$ cat src/rtl/gates_bist_ctrl.sv
// gates_bist_ctrl: built-in self-test sequencer for the 7-function two-input
// gate unit. Sweeps the four (a,b) vectors LOOP_COUNT times, holds each for
// SETTLE_CYCLES cycles, checks y_i against a hardwired golden truth table in a
// one-cycle CHECK state, and reports err_cnt / fail_mask / pass with a done pulse.
//
// Optional build feature: define GATES_BIST_STOP_ON_FAIL_EN to end the run at
// the first mismatching vector instead of checking every vector.
module gates_bist_ctrl #(
    parameter int SETTLE_CYCLES = 1,
    parameter int LOOP_COUNT    = 1,
    parameter int ERR_W         = 4
) (
    input  logic             clk,
    input  logic             rst_n,
    input  logic             start,
    input  logic             abort,
    output logic             a_o,
    output logic             b_o,
    input  logic [6:0]       y_i,
    output logic             busy,
    output logic             done,
    output logic             pass,
    output logic [ERR_W-1:0] err_cnt,
    output logic [6:0]       fail_mask
);

    localparam logic [1:0] ST_IDLE   = 2'd0;
    localparam logic [1:0] ST_SETTLE = 2'd1;
    localparam logic [1:0] ST_CHECK  = 2'd2;
    localparam logic [1:0] ST_DONE   = 2'd3;

    localparam int SCW = (SETTLE_CYCLES > 1) ? $clog2(SETTLE_CYCLES) : 1;
    localparam int LCW = (LOOP_COUNT > 1) ? $clog2(LOOP_COUNT) : 1;

    localparam logic [SCW-1:0]   SETTLE_LAST = SCW'(SETTLE_CYCLES - 1);
    localparam logic [LCW-1:0]   LOOP_LAST   = LCW'(LOOP_COUNT - 1);
    localparam logic [ERR_W-1:0] ERR_MAX     = {ERR_W{1'b1}};

    // Expected gate-unit result for input vector {a,b}:
    // bit order [0]and [1]or [2]not(a) [3]xor [4]nand [5]nor [6]xnor.
    function automatic logic [6:0] golden_f(input logic [1:0] vec);
        logic [6:0] g;
        case (vec)
            2'b00:   g = 7'h74;
            2'b01:   g = 7'h1E;
            2'b10:   g = 7'h1A;
            2'b11:   g = 7'h43;
            default: g = 7'h00;
        endcase
        return g;
    endfunction

    logic [1:0]       state_r,  state_s;
    logic [1:0]       idx_r,    idx_s;
    logic [SCW-1:0]   settle_r, settle_s;
    logic [LCW-1:0]   sweep_r,  sweep_s;
    logic [1:0]       vec_r,    vec_s;
    logic             busy_r,   busy_s;
    logic             done_r,   done_s;
    logic             pass_r,   pass_s;
    logic [ERR_W-1:0] err_r,    err_s;
    logic [6:0]       mask_r,   mask_s;

    logic [6:0]       diff_s;
    logic             mismatch_s;
    logic             last_s;
    logic             stop_s;
    logic [ERR_W-1:0] err_inc_s;

    // Next-state and next-output computation for the sequencer.
    always_comb begin
        state_s    = state_r;
        idx_s      = idx_r;
        settle_s   = settle_r;
        sweep_s    = sweep_r;
        vec_s      = vec_r;
        busy_s     = busy_r;
        done_s     = 1'b0;
        pass_s     = pass_r;
        err_s      = err_r;
        mask_s     = mask_r;

        diff_s     = y_i ^ golden_f(idx_r);
        mismatch_s = |diff_s;
        last_s     = (idx_r == 2'b11) && (sweep_r == LOOP_LAST);
        err_inc_s  = (err_r == ERR_MAX) ? err_r : (err_r + ERR_W'(1));
`ifdef GATES_BIST_STOP_ON_FAIL_EN
        stop_s     = last_s || mismatch_s;
`else
        stop_s     = last_s;
`endif

        if ((state_r != ST_IDLE) && abort) begin
            // Cancel: results so far stay visible, no done pulse.
            state_s  = ST_IDLE;
            busy_s   = 1'b0;
            vec_s    = 2'b00;
            pass_s   = 1'b0;
            idx_s    = 2'b00;
            settle_s = '0;
            sweep_s  = '0;
        end else begin
            case (state_r)
                ST_IDLE: begin
                    if (start) begin
                        state_s  = ST_SETTLE;
                        busy_s   = 1'b1;
                        vec_s    = 2'b00;
                        err_s    = '0;
                        mask_s   = 7'h00;
                        pass_s   = 1'b0;
                        idx_s    = 2'b00;
                        settle_s = '0;
                        sweep_s  = '0;
                    end else begin
                        state_s  = ST_IDLE;
                    end
                end
                ST_SETTLE: begin
                    if (settle_r == SETTLE_LAST) begin
                        settle_s = '0;
                        state_s  = ST_CHECK;
                    end else begin
                        settle_s = settle_r + SCW'(1);
                    end
                end
                ST_CHECK: begin
                    if (mismatch_s) begin
                        err_s  = err_inc_s;
                        mask_s = mask_r | diff_s;
                    end else begin
                        err_s  = err_r;
                    end
                    if (stop_s) begin
                        state_s = ST_DONE;
                        busy_s  = 1'b0;
                        done_s  = 1'b1;
                        vec_s   = 2'b00;
                        // Saturating counter never wraps, so zero after this
                        // check means zero before it and no new mismatch.
                        pass_s  = (err_r == '0) && !mismatch_s;
                        idx_s   = 2'b00;
                        sweep_s = '0;
                    end else begin
                        state_s = ST_SETTLE;
                        idx_s   = idx_r + 2'd1;
                        vec_s   = idx_r + 2'd1;
                        if (idx_r == 2'b11) begin
                            sweep_s = sweep_r + LCW'(1);
                        end else begin
                            sweep_s = sweep_r;
                        end
                    end
                end
                ST_DONE: begin
                    state_s = ST_IDLE;
                end
                default: begin
                    state_s  = ST_IDLE;
                    busy_s   = 1'b0;
                    vec_s    = 2'b00;
                    idx_s    = 2'b00;
                    settle_s = '0;
                    sweep_s  = '0;
                end
            endcase
        end
    end

    // State and output registers with asynchronous active-low reset.
    always_ff @(posedge clk or negedge rst_n) begin
        if (!rst_n) begin
            state_r  <= ST_IDLE;
            idx_r    <= 2'b00;
            settle_r <= '0;
            sweep_r  <= '0;
            vec_r    <= 2'b00;
            busy_r   <= 1'b0;
            done_r   <= 1'b0;
            pass_r   <= 1'b0;
            err_r    <= '0;
            mask_r   <= 7'h00;
        end else begin
            state_r  <= state_s;
            idx_r    <= idx_s;
            settle_r <= settle_s;
            sweep_r  <= sweep_s;
            vec_r    <= vec_s;
            busy_r   <= busy_s;
            done_r   <= done_s;
            pass_r   <= pass_s;
            err_r    <= err_s;
            mask_r   <= mask_s;
        end
    end

    assign a_o       = vec_r[1];
    assign b_o       = vec_r[0];
    assign busy      = busy_r;
    assign done      = done_r;
    assign pass      = pass_r;
    assign err_cnt   = err_r;
    assign fail_mask = mask_r;

endmodule

$ cat config.mk
export PLATFORM = ihp-sg13g2
export DESIGN_NAME = gates_bist_ctrl
export DESIGN_NICKNAME = d
export VERILOG_FILES = /design/src/rtl/gates_bist_ctrl.sv
export SDC_FILE = /design/constraint.sdc
export NUM_CORES = 1
export LEC_CHECK = 0
export ABC_AREA = 0
export ABC_CLOCK_PERIOD_IN_PS = 3300
export BUFFER_PORTS_ARGS = -buffer_cell sg13g2_buf_2
export CAP_MARGIN = 20
export CORE_AREA = 18 18 81 84
export DETAILED_ROUTE_END_ITERATION = 16
export DIE_AREA = 0 0 99 102
export MAX_ROUTING_LAYER = Metal4
export PLACE_DENSITY = 0.82
export RECOVER_POWER = 100
export SLEW_MARGIN = 0
export SYNTH_ARGS = -nofsm -noshare
export SYNTH_HDL_FRONTEND = slang
export SYNTH_SLANG_ARGS = --single-unit
$ cat constraint.sdc
create_clock -name clk -period 3.3 [get_ports clk]
set_clock_uncertainty 0.15 [all_clocks]
set_input_delay 0.66 -clock clk [delete_from_list [all_inputs] [get_ports clk]]
set_output_delay 0.66 -clock clk [all_outputs]
set_load 0.005 [all_outputs]
$ cat ihp-sg13g2_excerpts/config.mk
# Excerpt of ihp-sg13g2/config.mk
# The design's config.mk overrides what is set with ?=.
export DONT_USE_CELLS += \
sg13g2_lgcp_1 \
sg13g2_sighold \
sg13g2_slgcp_1 \
sg13g2_dfrbp_2
export IO_PLACER_V ?= Metal2
export IO_PLACER_H ?= Metal3
export CORE_MARGIN ?= 17.5
export PLACE_DENSITY ?= 0.65
export MIN_ROUTING_LAYER    ?= Metal2
export MAX_ROUTING_LAYER    ?= Metal5
$ cat ihp-sg13g2_excerpts/tech.lef
# Excerpt of ihp-sg13g2/lef/sg13g2_tech.lef
LAYER Metal1
  TYPE ROUTING ;
  DIRECTION HORIZONTAL ;
  PITCH 0.42 ;
  WIDTH 0.16 ;
END Metal1
LAYER Metal2
  TYPE ROUTING ;
  DIRECTION VERTICAL ;
  PITCH 0.48 ;
  WIDTH 0.20 ;
END Metal2
LAYER Metal3
  TYPE ROUTING ;
  DIRECTION HORIZONTAL ;
  PITCH 0.42 ;
  WIDTH 0.20 ;
END Metal3
LAYER Metal4
  TYPE ROUTING ;
  DIRECTION VERTICAL ;
  PITCH 0.48 ;
  WIDTH 0.20 ;
END Metal4
LAYER Metal5
  TYPE ROUTING ;
  DIRECTION HORIZONTAL ;
  PITCH 0.42 ;
  WIDTH 0.20 ;
END Metal5
# Excerpt of ihp-sg13g2/lef/sg13g2_stdcell.lef
SITE CoreSite
  CLASS CORE ;
  SIZE 0.48 BY 3.78 ;
END CoreSite
$ cat ihp-sg13g2_excerpts/setRC.tcl
# Excerpt of ihp-sg13g2/setRC.tcl
# kohm/um and pF/um, for estimates until the routed wires are extracted.
set_layer_rc -layer Metal2 -resistance 2.53519E-03 -capacitance 1.69121E-04
set_layer_rc -layer Metal3 -resistance 1.54329E-03 -capacitance 1.82832E-04
set_layer_rc -layer Metal4 -resistance 6.31424E-04 -capacitance 1.66454E-04
set_layer_rc -layer Metal5 -resistance 6.84051E-04 -capacitance 8.57431E-05
set_wire_rc -signal -resistance 2.07259E-03 -capacitance 1.73072E-04
set_wire_rc -clock -resistance 2.48603E-03 -capacitance 1.44812E-04
$ cat ihp-sg13g2_excerpts/cells.lib
/* An excerpt, not the whole library; the values are those that the flow read. Cells: for some kinds
   of gate, the type with the most instances after synthesis of the first run. Some cells of the
   worst setup path after layout of the first run are included. Some of that path's arcs have their
   delay table, with only the index points near the path's slews and loads. Where several tables fit
   an arc's edges, the slowest sets its delay; tables that set no delay on this path are left out.
   Further tables are examples, with their first few index points only. Other cells, attributes and
   tables are omitted. */
/* ihp-sg13g2/lib/sg13g2_stdcell_typ_1p20V_25C.lib */
library (sg13g2_stdcell_typ_1p20V_25C) {
  delay_model : table_lookup;
  capacitive_load_unit (1,pf);
  leakage_power_unit : "1pW";
  time_unit : "1ns";
  voltage_unit : "1V";
  nom_temperature : 25;
  nom_voltage : 1.2;
  operating_conditions (sg13g2_stdcell_typ_1p20V_25C) {
    process : 1;
    temperature : 25;
    voltage : 1.2;
  }
  lu_table_template (TIMING_DELAY_7x7ds1) {
    variable_1 : input_net_transition;
    variable_2 : total_output_net_capacitance;
  }
  power_lut_template (passive_POWER_7x1ds1) {
    variable_1 : input_transition_time;
  }
  cell (sg13g2_a21oi_1) {
    area : 9.072;
    cell_leakage_power : 114.477;
    pin (Y) {
      direction : "output";
      function : "!((A1*A2)+B1)";
      timing () {
        related_pin : "A2";
        timing_sense : negative_unate;
        timing_type : combinational;
        cell_rise (TIMING_DELAY_7x7ds1) {
          index_1 ("0.0186, 0.0966");
          index_2 ("0.0234, 0.039, 0.0648");
          values ( \
            "0.186451, 0.276798, 0.42621", \
            "0.219637, 0.310125, 0.459486" \
          );
        }
      }
      timing () {
        related_pin : "B1";
        timing_sense : negative_unate;
        timing_type : combinational;
        when : "(A1 * !A2)";
        cell_rise (TIMING_DELAY_7x7ds1) {
          index_1 ("0.0186, 0.0966, 0.174");
          index_2 ("0.001, 0.0234, 0.039");
          values ( \
            "0.0442518, 0.177882, 0.26846", \
            "0.0714742, 0.213119, 0.303945", \
            "0.0880628, 0.246723, 0.338496" \
          );
        }
      }
    }
    pin (A1) {
      direction : "input";
      capacitance : 0.00301392;
      rise_capacitance : 0.00298592;
      fall_capacitance : 0.00304192;
    }
    pin (A2) {
      direction : "input";
      capacitance : 0.00304949;
      rise_capacitance : 0.00309582;
      fall_capacitance : 0.00300316;
    }
    pin (B1) {
      direction : "input";
      capacitance : 0.00287829;
      rise_capacitance : 0.0029488;
      fall_capacitance : 0.00280779;
    }
  }
  cell (sg13g2_buf_1) {
    area : 7.2576;
    pin (X) {
      direction : "output";
      function : "A";
      timing () {
        related_pin : "A";
        timing_sense : positive_unate;
        timing_type : combinational;
        cell_rise (TIMING_DELAY_7x7ds1) {
          index_1 ("0.0186, 0.0966");
          index_2 ("0.001, 0.0234");
          values ( \
            "0.0497009, 0.115315", \
            "0.0829743, 0.149228" \
          );
        }
      }
    }
    pin (A) {
      direction : "input";
      capacitance : 0.00226339;
      rise_capacitance : 0.00229273;
      fall_capacitance : 0.00223405;
    }
  }
  cell (sg13g2_dfrbpq_1) {
    area : 48.9888;
    cell_leakage_power : 510.516;
    pin (Q) {
      direction : "output";
      function : "IQ";
    }
    pin (CLK) {
      direction : "input";
      capacitance : 0.00276968;
      rise_capacitance : 0.00296935;
      fall_capacitance : 0.00253673;
      internal_power () {
        rise_power (passive_POWER_7x1ds1) {
          index_1 ("0.0186, 0.0966");
          values ( \
            "0.0110468, 0.0106605" \
          );
        }
      }
    }
    pin (D) {
      direction : "input";
      capacitance : 0.00141962;
      rise_capacitance : 0.00140953;
      fall_capacitance : 0.00142972;
    }
    pin (RESET_B) {
      direction : "input";
      capacitance : 0.00508666;
      rise_capacitance : 0.00509659;
      fall_capacitance : 0.00507838;
    }
    ff (IQ,IQN) {
      clear : "RESET_B'";
      clocked_on : "CLK";
      next_state : "D";
    }
  }
  cell (sg13g2_inv_1) {
    area : 5.4432;
    pin (Y) {
      direction : "output";
      function : "!(A)";
      timing () {
        related_pin : "A";
        timing_sense : negative_unate;
        timing_type : combinational;
        cell_fall (TIMING_DELAY_7x7ds1) {
          index_1 ("0.174, 0.3294");
          index_2 ("0.001, 0.0234");
          values ( \
            "0.0504068, 0.151895", \
            "0.0639681, 0.20284" \
          );
        }
      }
    }
    pin (A) {
      direction : "input";
      capacitance : 0.00286745;
      rise_capacitance : 0.0029192;
      fall_capacitance : 0.00281571;
    }
  }
  cell (sg13g2_mux2_1) {
    area : 18.144;
    pin (X) {
      direction : "output";
      function : "(!S*A0)+(S*A1)";
      timing () {
        related_pin : "S";
        timing_sense : negative_unate;
        timing_type : combinational;
        when : "(A0 * !A1)";
        cell_fall (TIMING_DELAY_7x7ds1) {
          index_1 ("0.0966, 0.174, 0.3294");
          index_2 ("0.001, 0.0234");
          values ( \
            "0.171992, 0.237997", \
            "0.193266, 0.259153", \
            "0.223782, 0.289763" \
          );
        }
      }
    }
    pin (A0) {
      direction : "input";
      capacitance : 0.00278055;
      rise_capacitance : 0.00282301;
      fall_capacitance : 0.00273808;
    }
    pin (A1) {
      direction : "input";
      capacitance : 0.00288461;
      rise_capacitance : 0.0029269;
      fall_capacitance : 0.00284232;
    }
    pin (S) {
      direction : "input";
      capacitance : 0.00505031;
      rise_capacitance : 0.00509659;
      fall_capacitance : 0.00500403;
    }
  }
  cell (sg13g2_nand2b_1) {
    area : 9.072;
    pin (Y) {
      direction : "output";
      function : "!(!A_N*B)";
      timing () {
        related_pin : "B";
        timing_sense : negative_unate;
        timing_type : combinational;
        cell_fall (TIMING_DELAY_7x7ds1) {
          index_1 ("0.0186, 0.0966, 0.174");
          index_2 ("0.001, 0.0234, 0.039");
          values ( \
            "0.0378554, 0.132506, 0.196462", \
            "0.0611691, 0.167966, 0.232847", \
            "0.0754259, 0.198831, 0.266945" \
          );
        }
      }
    }
    pin (A_N) {
      direction : "input";
      capacitance : 0.00224218;
      rise_capacitance : 0.0022721;
      fall_capacitance : 0.00221226;
    }
    pin (B) {
      direction : "input";
      capacitance : 0.00302537;
      rise_capacitance : 0.00314371;
      fall_capacitance : 0.00290704;
    }
  }
  cell (sg13g2_nor2_1) {
    area : 7.2576;
    cell_leakage_power : 82.9235;
    pin (Y) {
      direction : "output";
      function : "!(A+B)";
    }
    pin (A) {
      direction : "input";
      capacitance : 0.00304068;
      rise_capacitance : 0.00301218;
      fall_capacitance : 0.00306918;
    }
    pin (B) {
      direction : "input";
      capacitance : 0.00291906;
      rise_capacitance : 0.00299277;
      fall_capacitance : 0.00284534;
    }
  }
}
# After elaboration in Yosys (flattened, before gate mapping)
# Index checks and enable logic that the tools add are counted.
dict set report totals {
  reg_bits 20
  in_bits 11
  elab_cells 84
}
dict set report classes {
  n_addsub 4
  n_eq_ne 14
  muxes 35
  bitwise 4
  n_reduce_logical 18
}
# cell n
set op_table {}
lappend op_table {{7-bit case mux with 4 select lines} 1}
lappend op_table {{1-bit 2-to-1 mux} 15}
lappend op_table {{7-bit 2-to-1 mux} 2}
lappend op_table {{7-bit case mux with 2 select lines} 1}
lappend op_table {{2-bit 2-to-1 mux} 6}
lappend op_table {{4-bit 2-to-1 mux} 3}
lappend op_table {{3-bit inequality test, second input constant} 3}
lappend op_table {{2-bit == test, second input constant} 4}
lappend op_table {{1-bit case mux with 2 select lines} 4}
lappend op_table {{2-bit case mux with 4 select lines} 1}
lappend op_table {{4-bit case mux with 2 select lines} 1}
lappend op_table {{7-bit bitwise OR} 1}
lappend op_table {{7-bit OR reduction} 1}
lappend op_table {{7-bit XOR} 1}
lappend op_table {{2-bit inequality test, second input constant} 3}
lappend op_table {{3-bit AND reduction} 2}
lappend op_table {{3-bit nonzero test} 2}
lappend op_table {{5-bit AND reduction} 1}
lappend op_table {{4-bit by 1-bit adder with 4-bit output, second input constant} 1}
lappend op_table {{2-bit by 1-bit == test with 1-bit output, second input constant} 2}
lappend op_table {{4-bit == test, second input constant} 1}
lappend op_table {{2-bit zero test} 2}
lappend op_table {{4-bit zero test} 1}
lappend op_table {{4-bit inequality test, second input constant} 1}
lappend op_table {{9 further kinds} 15}

# Logic depth before layout (Yosys ltp)
# Gate-level depths: netlist of the first run.
dict set report depth {
  word_depth 9
  ltp_mapped 6
}

# Worst setup path after synthesis of the first run
# OpenSTA, ideal clock, no wires.
dict set report synth_path {
  path_kind {input to register}
  startpoint {input port abort}
  endpoint {register err_r[1] (netlist: err_cnt[1])}
  setup_time_ns 0.138
  arrival_ns 1.265
  required_time_ns 3.012
  path_slack_ns 1.747
  path_stages 6
  n_path_buf 2
  cell_sequence {buf_1 -> nand2b_1 -> a21oi_1 -> buf_1 -> a21oi_1 -> a221oi_1}
}
dict set report synth_between {
  elab_chain_len 3
}
# element line_no
set synth_rtl {}
lappend synth_rtl {{start, declared} 16} ;# input logic abort,
lappend synth_rtl {{1-bit logical AND} 93} ;# if ((state_r != ST_IDLE) && abort) begin
lappend synth_rtl {{1-bit inverter (no source line)} n/a}
lappend synth_rtl {{5-bit AND reduction (no source line)} n/a}
lappend synth_rtl {{end signal, assigned} 192} ;# err_r <= err_s;
lappend synth_rtl {{end, declared} 61} ;# logic [ERR_W-1:0] err_r, err_s;
# No other way between the ends.
# A chain may end at the register's enable or synchronous reset.

# Final worst setup path of the first run
dict set report layout_path {
  startpoint {input port start}
  endpoint {register err_r[0] (netlist: err_cnt[0])}
}
dict set report layout_between {
  elab_chain_len 2
}
# element line_no
set layout_rtl {}
lappend layout_rtl {{start, declared} 15} ;# input logic start,
lappend layout_rtl {{2-bit inequality test (no source line)} n/a}
lappend layout_rtl {{5-bit AND reduction (no source line)} n/a}
# No other way between the ends.

# Cells and area after synthesis of the first run, for the excerpt's cell types
# lib_cell n area_um2
set synth_cells_by_type {}
lappend synth_cells_by_type {dfrbpq_1 19 930.8}
lappend synth_cells_by_type {a21oi_1 16 145.2}
lappend synth_cells_by_type {nor2_1 15 108.9}
lappend synth_cells_by_type {nand2b_1 7 63.5}
lappend synth_cells_by_type {inv_1 6 32.7}
lappend synth_cells_by_type {mux2_1 3 54.4}
lappend synth_cells_by_type {buf_1 2 14.5}
lappend synth_cells_by_type {{types not in the excerpt (22)} 56 669.4}
lappend synth_cells_by_type {total 124 2019.4}

# Slew, load and delay along the final worst setup path of the first run
# Loads are pin plus wire capacitance. Wire resistance can move a delay away from a plain table lookup.
dict set report layout_path_start {
  path_kind {input to register}
  input_arrival_ns 0.6600
}
# lib_cell arc edge_in_out wire_delay_in_ns input_slew_ns fanout output_load_pF cell_delay_ns
set layout_path_arcs {}
lappend layout_path_arcs {buf_1 A->X rise->rise 0.0000 0.0000 5 0.0170 0.0884}
lappend layout_path_arcs {nand2b_1 B->Y rise->fall 0.0001 0.0764 2 0.0078 0.0868}
lappend layout_path_arcs {a21oi_1 A2->Y fall->rise 0.0000 0.0620 6 0.0307 0.2468}
lappend layout_path_arcs {inv_1 A->Y rise->fall 0.0004 0.2720 1 0.0048 0.0801}
lappend layout_path_arcs {a21oi_1 B1->Y fall->rise 0.0000 0.0591 4 0.0219 0.1869}
lappend layout_path_arcs {mux2_1 S->X rise->fall 0.0005 0.2037 1 0.0040 0.2078}
dict set report layout_capture {
  arrival_ns 1.5579
  required_time_ns 3.2329
  path_slack_ns 1.6750
}

==> results of run 1 <==
-- registers in the layout, summed over array words and instances, names as in the netlist --
register   count
fail_mask      7
state_r        2
vec_r          2
busy           1
done           1
err_cnt        4
pass           1
sweep_r        1
-- final cells by class --
type	instances	area [um2]	share of cell area, %
clock inverter	1	5.44	0.244
sequential	19	931	41.7
multi-input combinational	93	953	42.6
inverter	6	32.7	1.46
clock buffer	5	45.4	2.03
timing repair buffer	35	267	11.9
-- per-stage QoR --
stage               hold WS (ns)  total power, mW
floorplan                  0.119            0.432
CTS                        0.140            0.552
global placement           0.121            0.472
global route               0.158            0.566
detailed placement         0.125            0.477
finish                     0.137            0.540
-- power breakdown --
group / switching (mW) / internal, mW
Sequential: 0.0148 / 0.355
Combinational: 0.0513 / 0.0411
Clock: 0.0467 / 0.0309
-- how the worst max path moves through the flow --
stage	startpoint	to	slack (ns)
after detailed placement	start	err_cnt[0]$_DFFE_PN0P_	1.59
after global routing	start	err_cnt[0]$_DFFE_PN0P_	1.61
after floorplan	abort	err_cnt[1]$_DFFE_PN0P_	1.75
after CTS	start	err_cnt[0]$_DFFE_PN0P_	1.80
after global placement	start	err_cnt[0]$_DFFE_PN0P_	1.66
final	start	err_cnt[0]$_DFFE_PN0P_	1.67
-- layer usage --
layer   vias up  track usage, %
Metal1      510               -
Metal2      395            14.7
Metal3        9            7.43
Metal4        0               0
Metal5        -               -
-- cells by family after synthesis --
group / share of synthesized area [%]
compound gates: 16.1
simple gates: 22.0
buf+inv: 5.93
flops: 46.1
xor+xnor: 7.19
mux: 2.70
-- critical path, cell delays in order --
cell and delay, ns:
buf_1 0.09, nand2b_1 0.09, a21oi_1 0.25, inv_1 0.08, a21oi_1 0.19, mux2_1 0.21
-- placed cells by master (no fill, tap or decap), types with 2 or more instances in the layout --
| cell | instances |
|---|---|
| buf_2 | 12 |
| a22oi_1 | 2 |
| o21ai_1 | 7 |
| inv_1 | 7 |
| a21o_1 | 4 |
| nor2_1 | 15 |
| and2_1 | 2 |
| nand2_1 | 4 |
| dfrbpq_1 | 19 |
| nor3_1 | 5 |
| nand2b_1 | 7 |
| nand3b_1 | 2 |
| nor4_1 | 2 |
| buf_1 | 28 |
| a21oi_1 | 17 |
| xnor2_1 | 8 |
| a221oi_1 | 2 |
| mux2_1 | 3 |
| nor2b_1 | 5 |
| xor2_1 | 2 |
==> results.json, run 1 <==
{
  "hold_path_end": "fail_mask[3]$_DFFE_PN0P_",
  "cp_max_fo": 6,
  "via_count": 914,
  "hold_viol_final": 0,
  "design.die.area_um2": 10100,
  "crit_arrival_ns": 1.56,
  "start_util_pct": 50.4,
  "status": "finished clean",
  "wl_metal2_um": 2130,
  "grt_pass1_wl_um": 5770,
  "synth_common_cells": "19 x dfrbpq_1, 16 x a21oi_1, 15 x nor2_1",
  "cts_max_path_buffers": 2,
  "max_freq_ghz": 0.615,
  "crit_path_end_kind": "flip-flop",
  "grt_max_degree": 9,
  "drt_iter0_markers": 51,
  "hpwl_um": 2950,
  "place_ws_ns": 1.59,
  "rr_worst_depth": 6,
  "wl_per_cell_um": 22.4,
  "fin_crit_sh_pct": 49.2,
  "root_buffer": "buf_2",
  "maxCapViolCount": 0,
  "r2r_end": "err_cnt[1]$_DFFE_PN0P_",
  "die_y_um": 102,
  "diodes": 0,
  "irDropWorstVdd_v": 0.00106,
  "num_rows": 17,
  "layout_setup_ws_ns": 1.67,
  "place_inst": 153,
  "top_layer": "Metal4",
  "final_util_pct": 55.7,
  "wirelength_um": 3560,
  "antenna_found_initial": 0,
  "tns_ns": 0,
  "postLayoutCellArea_um2": 2230,
  "p_per_area_nw_per_um2": 242,
  "port-buffer-count": 26,
  "path_clk_slew_ns": 0.05,
  "slew_headroom_pct": 87.2,
  "ant_nets": 0,
  "fin_cells": 159,
  "viasPerCell": 5.75,
  "fin_nets": 171,
  "syn_nets": 135,
  "drv_fanout": 0,
  "cts_made_buffers": 5,
  "ys.flop_type": "dfrbpq_1",
  "yosysSeqAreaShare_pct": 46.1,
  "grt_overflow_total": 0,
  "insertion_delay_ns": 0.19,
  "netlist_instances": 124,
  "setup_viol": 0,
  "grt.total_usage_pct": 7.39,
  "taps": 0,
  "dr.pass1.iters": 4,
  "grt_pass1_vias": 901,
  "min_period_ns": 1.63,
  "drive_gt1_share_pct": 8.18,
  "ios": 27,
  "cp-start-kind": "input port",
  "yosys.cell_types.count": 29,
  "synth_area_leader_cell": "dfrbpq_1",
  "rsz0062_at_grt": "false",
  "yosysMostFrequentCell": "dfrbpq_1",
  "crit_type": "input port to flip-flop",
  "whs_path_depth": 2,
  "yosys_warnings": 1,
  "fill_cells": 240,
  "drc": 0,
  "ys_ff_latch": 19,
  "required_ns": 3.23,
  "min_path_type": "flip-flop to flip-flop",
  "clock-sinks": 19,
  "place_congestion": 0.614,
  "die_w_um": 99,
  "synth_top_area_share_pct": 46.1,
  "postPlaceCellArea_um2": 2230,
  "syn_area_um2": 2020,
  "worstHoldStart": "fail_mask[3]$_DFFE_PN0P_",
  "dr_wl_metal3_um": 1400,
  "tightest_slew_ns": 0.320,
  "r2r-start": "vec_r[1]$_DFFE_PN0P_",
  "cts_setup_buffers": 0,
  "total_leakage_power_nw": 118,
  "cts_resized": 0,
  "wl_metal4_um": 34,
  "ctsHtreeMaxLevel": 2,
  "yosys-top-cells-area": "dfrbpq_1 46%, a21oi_1 7.2%, xnor2_1 5.8%",
  "core-area_um2": 4010,
  "cts_hold_repair.buffers": 0,
  "cts_tree": "built",
  "drv_slew": 0,
  "r2r_slack_ns": 1.85,
  "syn2layout_area_growth_pct": 10.6,
  "avgSynthCellArea_um2": 16.3
}
(Power assumes the default switching activity.)
==> run 2, diff against run 1 <==
- ABC_AREA: 0 -> 1
- ABC_CLOCK_PERIOD_IN_PS: 3300 -> 1420
- CORE_AREA: 18 18 81 84 -> not set
- CORE_UTILIZATION: not set -> 48
- DIE_AREA: 0 0 99 102 -> not set
- PLACE_DENSITY: 0.82 -> 0.81
- clock period: 3.3 -> 1.42 ns (I/O delays scaled with it)
==> run 2 against run 1 <==
Against the previous run: clock-buffer cell count unchanged; hold slack got worse by 0.011 ns; worst setup slack got worse by 1.6 ns; sequential share of layout area increased by 1.1 points; cell count increased by 6.9%; critical path depth increased by 2; combinational power increased to 3.5 times the previous value; area after synthesis decreased by 5.2%; first-iteration DRC count increased by 12%; largest power group unchanged; critical path type is now flip-flop to flip-flop.
==> results.json, run 2 <==
{
  "viasPerCell": 5.49,
  "synth-simple-area-share_pct": 27.4,
  "maxCapViolCount": 0,
  "syn2layout_area_growth_pct": 14.1,
  "port-buffer-count": 26,
  "irDropWorstVdd_v": 0.00621,
  "wl_per_cell_um": 20.2,
  "num_rows": 16,
  "cpPeakStageDelay_ns": 0.25,
  "ys.flop_type": "dfrbpq_1",
  "cp_max_fo": 8,
  "comb_power_share_pct": 23.1,
  "tns_ns": 0,
  "drt_iter0_markers": 57,
  "final_cell_mix": "25 x nand2_1, 25 x buf_1, 18 x buf_2",
  "grt_pass1_wl_um": 5640,
  "drv_fanout": 0,
  "diodes": 0,
  "path_cells": "xnor2_1, xnor2_1, nor2_1, nand3_1, buf_2, buf_1, nand4_1, nand2_1",
  "synth_area_leader_cell": "dfrbpq_1",
  "fin_crit_sh_pct": 92.6,
  "fin_nets": 182,
  "clock-sinks": 19,
  "drive_gt1_share_pct": 16.5,
  "cp-start-kind": "flip-flop",
  "ctsHtreeMaxLevel": 2,
  "grt.total_usage_pct": 7.69,
  "insertion_delay_ns": 0.19,
  "path_clk_slew_ns": 0.05,
  "syn_nets": 139,
  "wirelength_um": 3430,
  "status": "finished clean",
  "grt_max_degree": 9,
  "min_path_type": "flip-flop to flip-flop",
  "netlist_instances": 128,
  "synth_comb_area_leader": "simple AND/OR/NAND/NOR gates",
  "ys_ff_latch": 19,
  "via_count": 934,
  "cts_max_path_buffers": 2,
  "drv_slew": 0,
  "r2r_slack_ns": 0.10,
  "grt_pass1_vias": 968,
  "ant_nets": 0,
  "yosysSeqAreaShare_pct": 48.6,
  "slew_headroom_pct": 89.7,
  "crit_type": "flip-flop to flip-flop",
  "cp-startpoint": "vec_r[1]$_DFFE_PN0P_",
  "synth-compound-area-share_pct": 10.1,
  "grt_use_metal4_pct": 0,
  "p_per_area_nw_per_um2": 650,
  "synth_common_cells": "25 x nand2_1, 19 x dfrbpq_1, 16 x inv_1",
  "setup_viol": 0,
  "top_usage_layer": "Metal2",
  "ios": 27,
  "largest_reg_flops": 7,
  "synth.mux.area_fraction_pct": 0,
  "taps": 0,
  "avgSynthCellArea_um2": 15.0,
  "cts_made_buffers": 5,
  "die_w_um": 98.2,
  "place_congestion": 0.605,
  "core-area_um2": 3800,
  "yosys-top-cells-area": "dfrbpq_1 49%, nand2_1 9.5%, o21ai_1 6.6%",
  "grt_overflow_total": 0,
  "yosys.cell_types.count": 19,
  "yosys_warnings": 1,
  "die_y_um": 98.2,
  "p_int_mw": 1.07,
  "root_buffer": "buf_2",
  "layout_setup_ws_ns": 0.105,
  "synthXorXnorAreaFrac_pct": 3.79,
  "use_metal2_pct": 13.7,
  "design.die.area_um2": 9630,
  "hold_viol_final": 0,
  "r2r_end": "err_cnt[2]$_DFFE_PN0P_",
  "crit_path_end_kind": "flip-flop",
  "whs_path_depth": 2,
  "drc": 0,
  "r2r-start": "vec_r[1]$_DFFE_PN0P_",
  "crit_arrival_ns": 1.24,
  "p_switching_mw": 0.353,
  "place_ws_ns": 0.0177,
  "min_period_ns": 1.32,
  "syn_area_um2": 1910,
  "cts_tree": "built",
  "swShare_pct": 24.8,
  "clkPwrFrac_pct": 13.1,
  "rr_worst_depth": 8,
  "total_leakage_power_nw": 107,
  "dr.pass1.iters": 4,
  "hpwl_um": 2810,
  "antenna_found_initial": 0,
  "crit_end": "err_cnt[2]$_DFFE_PN0P_",
  "required_ns": 1.35,
  "whs_ns": 0.126,
  "cpMaxStageDelayCell": "dfrbpq_2",
  "p_total_mw": 1.42,
  "rsz0062_at_grt": "true",
  "max_freq_ghz": 0.760,
  "cpMostUsedCell": "xnor2_1",
  "tightest_slew_ns": 0.259,
  "metal3_usage_pct": 8.90,
  "synth_top_area_share_pct": 48.6,
  "final_util_pct": 57.4,
  "seqPwrFrac_pct": 63.8,
  "yosysMostFrequentCell": "nand2_1",
  "start_util_pct": 50.3
}
-- run 2: final cells by class --
cell class	instances	area [um2]
fill	231	1620
sequential	19	934
multi-input combinational	89	791
timing repair buffer	39	314
inverter	17	94.3
clock buffer	5	45.4
clock inverter	1	5.44
-- run 2: critical path, delay by kind of cell, from the launching register on --
family | cells | cell delay (ns)
xor gates and xnor gates | 2 | 0.30
and+or+nand+nor | 4 | 0.30
DFF | 1 | 0.25
buffers and inverters | 2 | 0.21
-- run 2: what timing repair did --
| action | in CTS | in global routing |
|---|---|---|
| setup endpoints to repair | 1 | 9 |
| resized for setup | 1 | 3 |
| pin swaps | 0 | 4 |
| hold buffers | 0 | 0 |
| setup buffers | 0 | 3 |
-- run 2: power by group through the flow --
stage	Combinational [mW]	Clock (mW)	Sequential [mW]
floorplan	0.249	0	0.903
global placement	0.325	0	0.911
detailed placement	0.332	0	0.917
CTS	0.335	0.192	0.906
global route	0.382	0.216	0.913
finish	0.328	0.186	0.907
-- run 2: cells by family after synthesis --
kind of cell | after synthesis
AND/OR/NAND/NOR | 63
XOR/XNOR | 5
flip-flops | 19
AO/OA/AOI/OAI | 21
buffers and inverters | 20
-- run 2: stage by stage --
stage	cell area, um2	cells
3_5_place_dp	2130	161
2_1_floorplan	1910	128
6_report	2180	170
5_1_grt	2180	170
3_3_place_gp	2130	161
4_1_cts	2180	167
-- run 2: worst min path at each step --
| stage | start | endpoint | slack (ns) |
|---|---|---|---|
| final | sweep_r$_DFFE_PN0P_ | sweep_r$_DFFE_PN0P_ | 0.13 |
| after global routing | sweep_r$_DFFE_PN0P_ | sweep_r$_DFFE_PN0P_ | 0.14 |
| after CTS | sweep_r$_DFFE_PN0P_ | sweep_r$_DFFE_PN0P_ | 0.13 |
| after detailed placement | sweep_r$_DFFE_PN0P_ | sweep_r$_DFFE_PN0P_ | 0.11 |
| after global placement | sweep_r$_DFFE_PN0P_ | sweep_r$_DFFE_PN0P_ | 0.11 |
| after floorplan | sweep_r$_DFFE_PN0P_ | sweep_r$_DFFE_PN0P_ | 0.1 |
-- run 2: per-layer routing --
| metal | part of all wire (%) | wire [um] |
|---|---|---|
| Metal5 | 0 | 0 |
| Metal4 | 3.5 | 119 |
| Metal2 | 52 | 1770 |
| Metal3 | 45 | 1540 |
==> run 3, diff against run 2 <==
- PLACE_DENSITY: 0.81 -> 0.76
==> run 3 against run 2 <==
Against the previous run: clock power decreased by 2%; cell count did not move; clock-buffer cell count did not move; highest routed layer unchanged; worst setup slack improved by 0.035 ns; flip-flop and latch count unchanged.
==> results.json, run 3 (synthesis results as in run 2) <==
{
  "crit_family": "simple AND/OR/NAND/NOR gates",
  "final_cell_mix": "25 x nand2_1, 25 x buf_1, 18 x inv_1",
  "cts_hold_repair.buffers": 0,
  "design.die.area_um2": 9630,
  "ios": 27,
  "port-buffer-count": 26,
  "cpPeakStageDelay_ns": 0.24,
  "tightest_slew_ns": 0.289,
  "regArea_um2": 934,
  "fin_crit_sh_pct": 90.1,
  "r2r_slack_ns": 0.14,
  "crit_path_end_kind": "flip-flop",
  "comb_power_share_pct": 23.0,
  "cpMaxStageDelayCell": "dfrbpq_2",
  "cp_num_buf_inv": 1,
  "path_clk_slew_ns": 0.06,
  "syn2layout_area_growth_pct": 14.8,
  "wirelength_um": 3380,
  "clkPwrFrac_pct": 12.9,
  "die_w_um": 98.2,
  "num_rows": 16,
  "viasPerCell": 5.57,
  "p_switching_mw": 0.344,
  "ctsHtreeMaxLevel": 2,
  "via_count": 947,
  "drt_iter0_markers": 96,
  "drive_gt1_share_pct": 15.9,
  "antenna_found_initial": 0,
  "whs_ns": 0.135,
  "grt_pass1_vias": 931,
  "fin_nets": 182,
  "drv_fanout": 0,
  "max_freq_ghz": 0.781,
  "p_int_mw": 1.07,
  "ant_nets": 0,
  "clock-sinks": 19,
  "grt.total_usage_pct": 7.56,
  "tns_ns": 0,
  "grt_overflow_total": 0,
  "place_congestion": 0.560,
  "root_buffer": "buf_2",
  "die_y_um": 98.2,
  "path_cells": "xnor2_1, xnor2_1, nor2_1, nand3_1, buf_2, nand3_1, nand2_1, nand2_1",
  "multi_input_area_um2": 791,
  "seqPwrFrac_pct": 64.1,
  "cts_max_path_buffers": 2,
  "cts_made_buffers": 5,
  "rsz0062_at_grt": "false",
  "grt_max_degree": 9,
  "cp_max_fo": 8,
  "cp-start-kind": "flip-flop",
  "dr.pass1.iters": 4,
  "p_per_area_nw_per_um2": 642,
  "worstHoldStart": "sweep_r$_DFFE_PN0P_",
  "swShare_pct": 24.4,
  "crit_arrival_ns": 1.20,
  "hold_viol_final": 0,
  "diodes": 0,
  "largest_reg_flops": 7,
  "hpwl_um": 2740,
  "taps": 0,
  "drc": 0,
  "r2r-start": "vec_r[0]$_DFFE_PN0P_",
  "min_path_type": "flip-flop to flip-flop",
  "required_ns": 1.34,
  "setup_viol": 0,
  "drv_slew": 0,
  "cp-startpoint": "vec_r[0]$_DFFE_PN0P_",
  "maxCapViolCount": 0,
  "fill_cells": 225,
  "slew_headroom_pct": 88.5,
  "total_leakage_power_nw": 107,
  "start_util_pct": 50.3,
  "core-area_um2": 3800,
  "cts_tree": "built",
  "status": "finished clean",
  "insertion_delay_ns": 0.19,
  "irDropWorstVdd_v": 0.00576,
  "wl_per_cell_um": 19.9,
  "grt_pass1_wl_um": 5610,
  "crit_type": "flip-flop to flip-flop",
  "min_period_ns": 1.28
}
-- run 3: cell count changes in the layout (fill, tap and decap cells not counted) --
cell   change
inv_1      +1
inv_2      -1
buf_8      +1
buf_2      -1
-- run 3: area by class of cell --
| class | instances | share of cell area [%] |
|---|---|---|
| timing repair buffer | 39 | 14.9 |
| clock buffer | 5 | 2.06 |
| inverter | 17 | 4.21 |
| clock inverter | 1 | 0.248 |
| multi-input combinational | 89 | 36.0 |
| sequential | 19 | 42.5 |
-- run 3: worst paths after layout --
kind | cells after the start | to
max | 8 | err_cnt[1]$_DFFE_PN0P_
min | 2 | sweep_r$_DFFE_PN0P_
max reg2reg | 8 | err_cnt[1]$_DFFE_PN0P_
min reg2reg | 2 | sweep_r$_DFFE_PN0P_
max in group asynchronous | 2 | fail_mask[1]$_DFFE_PN0P_
min in group asynchronous | 1 | err_cnt[0]$_DFFE_PN0P_
-- run 3: worst reg2reg max path: stages (launching register included) --
cell,delay [ns]
dfrbpq_2,0.24
xnor2_1,0.15
xnor2_1,0.13
nor2_1,0.08
nand3_1,0.13
buf_2,0.12
nand3_1,0.07
nand2_1,0.07
nand2_1,0.04
-- run 3: power by group through the flow --
stage	clock (mW)	sequential (mW)	combinational, mW
floorplan	0	0.903	0.249
global placement	0	0.911	0.327
detailed placement	0	0.916	0.331
CTS	0.191	0.902	0.335
global route	0.215	0.911	0.372
finish	0.182	0.905	0.324
-- run 3: metrics by stage --
| step | util (%) | setup WS, ns | std cells | cell area (um2) | total power [mW] |
|---|---|---|---|---|---|
| detailed placement | 55.9 | 0.0339 | 161 | 2130 | 1.25 |
| finish | 57.8 | 0.140 | 170 | 2200 | 1.41 |
| global route | 57.8 | 0.000250 | 170 | 2200 | 1.50 |
| floorplan | - | 0.169 | 128 | 1910 | 1.15 |
| global placement | 55.9 | 0.0623 | 161 | 2130 | 1.24 |
| CTS | 57.3 | 0.0136 | 167 | 2180 | 1.43 |
-- run 3: layer usage --
metal	wire length [um]	share of wire, %	vias to the layer above	GRT usage [%]
Metal5	0	0	-	-
Metal4	112	3.3	0	0
Metal2	1900	56	406	14.8
Metal1	-	-	507	-
Metal3	1370	40	34	7.81
-- run 3: timing repair --
item,CTS,global route
setup endpoints to repair,0,8
gates resized for setup,0,7
setup buffers,0,3
